<file path="config.mk">
export PLATFORM = ihp-sg13g2
export DESIGN_NAME = fetch_line_buffer_flat
export DESIGN_NICKNAME = d
export VERILOG_FILES = /design/src/rtl/fetch_line_buffer_if.sv /design/src/rtl/fetch_line_buffer.sv /design/src/flat_wrapper.sv
export SDC_FILE = /design/constraint.sdc
export NUM_CORES = 1
export LEC_CHECK = 0
export ABC_AREA = 1
export BUFFER_PORTS_ARGS = -buffer_cell sg13g2_buf_2
export CORE_MARGIN = 35
export CORE_UTILIZATION = 31
export DETAILED_ROUTE_END_ITERATION = 8
export SYNTH_ARGS = -nofsm -noshare
export SYNTH_HDL_FRONTEND = slang
export SYNTH_SLANG_ARGS = --single-unit
</file>
<file path="constraint.sdc">
create_clock -name clock -period 1.7 [get_ports clock]
set_input_delay 0.17 -clock clock [delete_from_list [all_inputs] [get_ports clock]]
set_output_delay 0.17 -clock clock [all_outputs]
set_load 0.05 [all_outputs]
</file>
<file path="src/rtl/fetch_line_buffer_if.sv">
// CPU-side fetch bus and ROM read port of the instruction fetch line buffer.
interface fetch_line_buffer_if #(
    parameter int unsigned LINE_ADDR_WIDTH = 5
);
    logic [31:0]                  pc;
    logic                         fetch_req;
    logic                         invalidate;
    logic [31:0]                  instr;
    logic                         instr_valid;
    logic                         stall;
    logic                         addr_error;
    logic [LINE_ADDR_WIDTH-1:0]   rom_address;
    logic [127:0]                 rom_data;
    logic [15:0]                  miss_count;

    // CPU + ROM side: drives requests and ROM read data.
    modport master (
        output pc, fetch_req, invalidate, rom_data,
        input  instr, instr_valid, stall, addr_error, rom_address, miss_count
    );

    // Line buffer side.
    modport slave (
        input  pc, fetch_req, invalidate, rom_data,
        output instr, instr_valid, stall, addr_error, rom_address, miss_count
    );
endinterface

</file>
<file path="src/rtl/fetch_line_buffer.sv">
// Single-line instruction buffer in front of a 128-bit synchronous ROM.
// Serves 32-bit words by byte PC with zero-cycle hit latency and fills the
// line from the ROM on a miss, stalling the CPU for three cycles.
module fetch_line_buffer #(
    parameter int unsigned LINE_ADDR_WIDTH = 5,
    parameter logic [31:0] OOR_INSTR       = 32'h1000ffff,
    parameter logic [31:0] NOP_INSTR       = 32'h00000020
) (
    input logic                clock,
    input logic                reset,
    fetch_line_buffer_if.slave bus
);
    localparam int unsigned RangeLo = LINE_ADDR_WIDTH + 4;

    typedef enum logic [1:0] {StIdle, StAddr, StCapture} state_t;

    state_t                     state;
    logic                       line_valid;
    logic [LINE_ADDR_WIDTH-1:0] line_tag;
    logic [127:0]               line_data;
    logic [LINE_ADDR_WIDTH-1:0] rom_address;
    logic [15:0]                miss_count;

    logic [1:0]                 word_sel;
    logic [6:0]                 word_base;
    logic [LINE_ADDR_WIDTH-1:0] line_sel;
    logic                       misaligned;
    logic                       out_of_range;
    logic                       hit;
    logic                       start_fill;

    assign word_sel     = bus.pc[3:2];
    assign word_base    = {word_sel, 5'd0};
    assign line_sel     = bus.pc[RangeLo-1:4];
    assign misaligned   = bus.pc[1:0] != 2'b00;
    assign out_of_range = bus.pc[31:RangeLo] != '0;
    assign hit          = line_valid && (line_tag == line_sel);

    assign bus.rom_address = rom_address;
    assign bus.miss_count  = miss_count;

    // Request decode: error, out-of-range, hit, miss in priority order; busy while filling.
    always_comb begin
        bus.instr       = NOP_INSTR;
        bus.instr_valid = 1'b0;
        bus.stall       = 1'b0;
        bus.addr_error  = 1'b0;
        start_fill      = 1'b0;
        if (state == StIdle) begin
            if (bus.fetch_req) begin
                if (misaligned) begin
                    bus.addr_error = 1'b1;
                end else if (out_of_range) begin
                    bus.instr       = OOR_INSTR;
                    bus.instr_valid = 1'b1;
                end else if (hit) begin
                    bus.instr       = line_data[word_base +: 32];
                    bus.instr_valid = 1'b1;
                end else begin
                    bus.stall  = 1'b1;
                    start_fill = 1'b1;
                end
            end
        end else begin
            bus.stall = bus.fetch_req;
        end
    end

    // Fill sequencer: latch line address, let the ROM register it, then capture.
    always_ff @(posedge clock) begin
        if (reset) begin
            state       <= StIdle;
            line_valid  <= 1'b0;
            line_tag    <= '0;
            line_data   <= '0;
            rom_address <= '0;
            miss_count  <= '0;
        end else if (bus.invalidate) begin
            // Aborts any fill in flight; the pending ROM read is simply dropped.
            line_valid <= 1'b0;
            state      <= StIdle;
        end else begin
            unique case (state)
                StIdle: begin
                    if (start_fill) begin
                        rom_address <= line_sel;
                        if (miss_count != 16'hffff) begin
                            miss_count <= miss_count + 16'd1;
                        end
                        state <= StAddr;
                    end
                end
                StAddr: begin
                    state <= StCapture;
                end
                StCapture: begin
                    line_data  <= bus.rom_data;
                    line_tag   <= rom_address;
                    line_valid <= 1'b1;
                    state      <= StIdle;
                end
                default: begin
                    state <= StIdle;
                end
            endcase
        end
    end
endmodule

</file>
<file path="src/flat_wrapper.sv">
// flat-port wrapper written by rule: the top's interface ports become plain ports
module fetch_line_buffer_flat 
#(
    parameter int unsigned LINE_ADDR_WIDTH = 5,
    parameter logic [31:0] OOR_INSTR       = 32'h1000ffff,
    parameter logic [31:0] NOP_INSTR       = 32'h00000020
)
  (clock, reset, bus_pc, bus_fetch_req, bus_invalidate, bus_rom_data, bus_instr, bus_instr_valid, bus_stall, bus_addr_error, bus_rom_address, bus_miss_count);
  fetch_line_buffer_if #(.LINE_ADDR_WIDTH(LINE_ADDR_WIDTH)) bus_i ();
  input logic clock;
  input logic reset;
  input wire logic [$bits(bus_i.pc)-1:0] bus_pc;
  input wire logic [$bits(bus_i.fetch_req)-1:0] bus_fetch_req;
  input wire logic [$bits(bus_i.invalidate)-1:0] bus_invalidate;
  input wire logic [$bits(bus_i.rom_data)-1:0] bus_rom_data;
  output wire logic [$bits(bus_i.instr)-1:0] bus_instr;
  output wire logic [$bits(bus_i.instr_valid)-1:0] bus_instr_valid;
  output wire logic [$bits(bus_i.stall)-1:0] bus_stall;
  output wire logic [$bits(bus_i.addr_error)-1:0] bus_addr_error;
  output wire logic [$bits(bus_i.rom_address)-1:0] bus_rom_address;
  output wire logic [$bits(bus_i.miss_count)-1:0] bus_miss_count;
  assign bus_i.pc = bus_pc;
  assign bus_i.fetch_req = bus_fetch_req;
  assign bus_i.invalidate = bus_invalidate;
  assign bus_i.rom_data = bus_rom_data;
  assign bus_instr = bus_i.instr;
  assign bus_instr_valid = bus_i.instr_valid;
  assign bus_stall = bus_i.stall;
  assign bus_addr_error = bus_i.addr_error;
  assign bus_rom_address = bus_i.rom_address;
  assign bus_miss_count = bus_i.miss_count;
  fetch_line_buffer #(.LINE_ADDR_WIDTH(LINE_ADDR_WIDTH), .OOR_INSTR(OOR_INSTR), .NOP_INSTR(NOP_INSTR)) u_core (.clock(clock), .reset(reset), .bus(bus_i));
endmodule
</file>
==> results.py <==
metrics = {
    "place": {
        "io_buffers": 219,
        "gp_congestion": 0.5780,
        "dp_hpwl_um": 34050,
    },
    "worst_setup_path": {
        "crit_slowest_cell": "dfrbpq_1",
        "r2r_end": "u_core.bus.miss_count[2]",
        "path_max_fanout": 5,
        "crit_required_ns": 1.53,
        "start_kind": "register",
        "rr_worst_depth": 13,
        "cpPeakStageDelay_ns": 0.18,
        "rrSetupSlack_ns": 0.04,
        "critPathLaunch": "u_core.line_tag[4]",
        "cp_data_arrival_time_ns": 1.57,
        "cp.depth": 13,
        "path_class": "register to primary output",
        "cp_cell_sequence": "inv_2 -> nand2_2 -> o21ai_1 -> a21oi_1 -> nand4_1 -> buf_2 -> nor2b_2 -> nor2_2 -> inv_2 -> buf_8 -> buf_16 -> a21oi_2 -> buf_8",
        "r2r-start": "u_core.bus.miss_count[1]",
        "critical_path.top_delay_family": "buffers and inverters",
        "critPathBufInv": 6,
        "cp-end-kind": "primary output",
    },
    "flow_run": {
        "maxCapViolations": 0,
    },
    "power_and_ir_drop": {
        "vdd_drop_max_mv": 13.16,
        "power.leakage_nw": 1647,
        "p_per_area_nw_per_um2": 440.3,
    },
    "clock_network": {
        "root_buffer": "buf_8",
        "clock_latency_ns": 0.37,
        "clk_pin_slew_worst_paths_ns": 0.03,
        "clkSinkCount": 157,
        "ctsLongestPathBuffers": 3,
        "h-tree-depth": 5,
        "numCtsBuffers": 49,
        "cts_tree": "done",
    },
    "logic_synthesis": {
        "yosysUniqueCellTypes": 25,
        "yosysTopAreaCell": "dfrbpq_1",
        "syn-mean-instance-area_um2": 14.70,
        "synth_area_um2": 14560,
        "yosysWarnings": 1,
        "yosysSeqAreaShare": 0.5281,
        "synthTopCellsByArea": "dfrbpq_1, a21oi_1, o21ai_1",
        "netlist_instances": 991,
        "yosysTopAreaCellShare": 0.5281,
        "ys_ff_latch": 157,
    },
    "run_status": {
        "violations": "max-fanout violations, negative setup slack",
        "status": "finished, violations left",
    },
    "grt": {
        "first_global_vias": 8511,
        "grt.total_usage": 0.06710,
        "gr-total-overflow": 0,
        "grt_pass1_wl_um": 62040,
        "grt_start_max_net_pins": 17,
        "antenna_found_initial": 0,
    },
    "drt": {
        "vias": 8293,
        "vias_per_cell": 5.262,
        "drcViolationCount": 0,
        "first_iter_violations": 431,
        "routedWlPerCell_um": 27.47,
        "finalWirelength_um": 43290,
        "first_pass_iters": 4,
        "postRouteAntennaNets": 0,
    },
    "finish": {
        "antennaDiodeCount": 0,
        "fin_util": 0.4831,
        "multiInputGateArea_um2": 5655,
        "regArea_um2": 7699,
        "syn_to_final_growth_pct": 52.00,
        "final_common_cell": "a21oi_1",
        "drive_gt1_frac": 0.2513,
        "final_cell_mix": "a21oi_1, buf_2, inv_1, tiehi, dfrbpq_1",
        "nets": 1737,
        "fillers": 2687,
    },
    "floorplanning": {
        "start_util": 0.3178,
        "die_y_um": 286.8,
        "taps": 0,
        "num_rows": 56,
        "die_area_um2": 82230,
        "die_w_um": 286.8,
        "core_area_um2": 45820,
        "ios": 220,
    },
    "hold_path": {
        "hold_start": "bus_rom_data[68]",
        "holdPathEnd": "u_core.line_data[68]",
        "min_path_type": "input port to register",
        "min_path_cells": 3,
    },
    "sta": {
        "max-slew-margin-rel": 0.8846,
        "hold_violations": 0,
        "fin_tns_setup_ns": -0.5685,
        "fmax_mhz": 574.1,
        "grt_setup_unrepaired": "yes",
        "slew_viol_final": 0,
        "layout_setup_ws_ns": -0.04197,
        "finalSetupViolCount": 28,
        "layout_min_cycle_time_ns": 1.742,
        "fin_worst_skew_ns": 0.004387,
        "period_share": 1.025,
        "hold-worst-slack_ns": 0.02019,
        "tightestPinTransition_ns": 0.2895,
        "drv_fanout": 1,
    },
}
## worst min-delay path, stage by stage
cell	delay, ns
buf_2	0.06
o21ai_1	0.09
a21oi_1	0.03
## area by class of cell
cell class | count | share of cell area
inverters | 162 | 0.04065
repair buffers | 450 | 0.2353
flip-flops and latches | 157 | 0.3478
multi-input cells | 596 | 0.2555
clock buffers | 51 | 0.06860
tie cells | 157 | 0.05147
clock inverters | 3 | 0.0007376
## report_power, final
group | internal, mW | switching [mW]
logic | 0.318 | 0.325
clock network | 2.81 | 1.29
registers | 5.00 | 0.00000000486
total | 8.13 | 1.62
## repair_timing
| item | 4_1_cts | 5_1_grt |
|---|---|---|
| pin swaps | 4 | 11 |
| setup endpoints to repair | 32 | 47 |
| resized for setup | 95 | 54 |
| hold buffers | 78 | 4 |
| setup buffers | 6 | 19 |
| endpoints found under the hold margin | 82 | 4 |
## registers in the layout (all words and copies together) (netlist names)
name / cells
u_core.bus.rom_address: 5
u_core.line_tag: 5
u_core.bus.miss_count: 16
u_core.line_data: 128
u_core.state: 2
u_core.line_valid: 1
## cell usage after synthesis, drive strengths merged
master and n:
and2 1, nand3 10, a21oi 226, nand2b 3, nand4 4, nand2 111
buf 75, a21o 1, nor2 28, tiehi 1, nor4 6, o21ai 143
dfrbpq 157, xnor2 12, a22oi 32, inv 162, nor3 5, nor2b 14
## worst max path at each step
stage | slack [ns] | endpoint
floorplan | -0.02 | u_core.bus.miss_count[9]
finish | -0.04 | bus_instr[10]
global route | -0.16 | bus_instr[30]
global placement | 0.05 | bus_instr[4]
detailed placement | -0.07 | bus_instr[3]
CTS | -0.07 | bus_instr[10]
## layer usage
layer   track usage  share of wire  vias to the layer above  wire [um]
Metal1            -              -                     4408          -
Metal2       0.1597           0.52                     3722      22490
Metal3       0.1130           0.46                      161      19970
Metal4            0          0.019                        2        829
Metal5            0       0.000069                        -          3
## kinds of logic (layout without fill, tap and decap cells)
| family | count (synthesis) | after routing | synth area share |
|---|---|---|---|
| DFF | 157 | 157 | 0.5281 |
| other | 1 | 157 | 0.0004984 |
| buffers and inverters | 237 | 666 | 0.1033 |
| AOI/OAI and AO/OA | 402 | 402 | 0.2546 |
| and+or+nand+nor | 182 | 182 | 0.1015 |
| xor gates and xnor gates | 12 | 12 | 0.01196 |
## metrics by stage
step | cells | total power, mW | area [um2] | setup WS, ns
floorplan | 1147 | 5.280 | 15760 | -0.02449
global placement | 1419 | 5.520 | 18250 | 0.05483
detailed placement | 1419 | 5.523 | 18250 | -0.06672
CTS | 1557 | 9.787 | 21690 | -0.07062
global route | 1576 | 10.04 | 22140 | -0.1557
finish | 1576 | 9.747 | 22140 | -0.04197
Note: power is estimated with default switching activity, not from simulation.
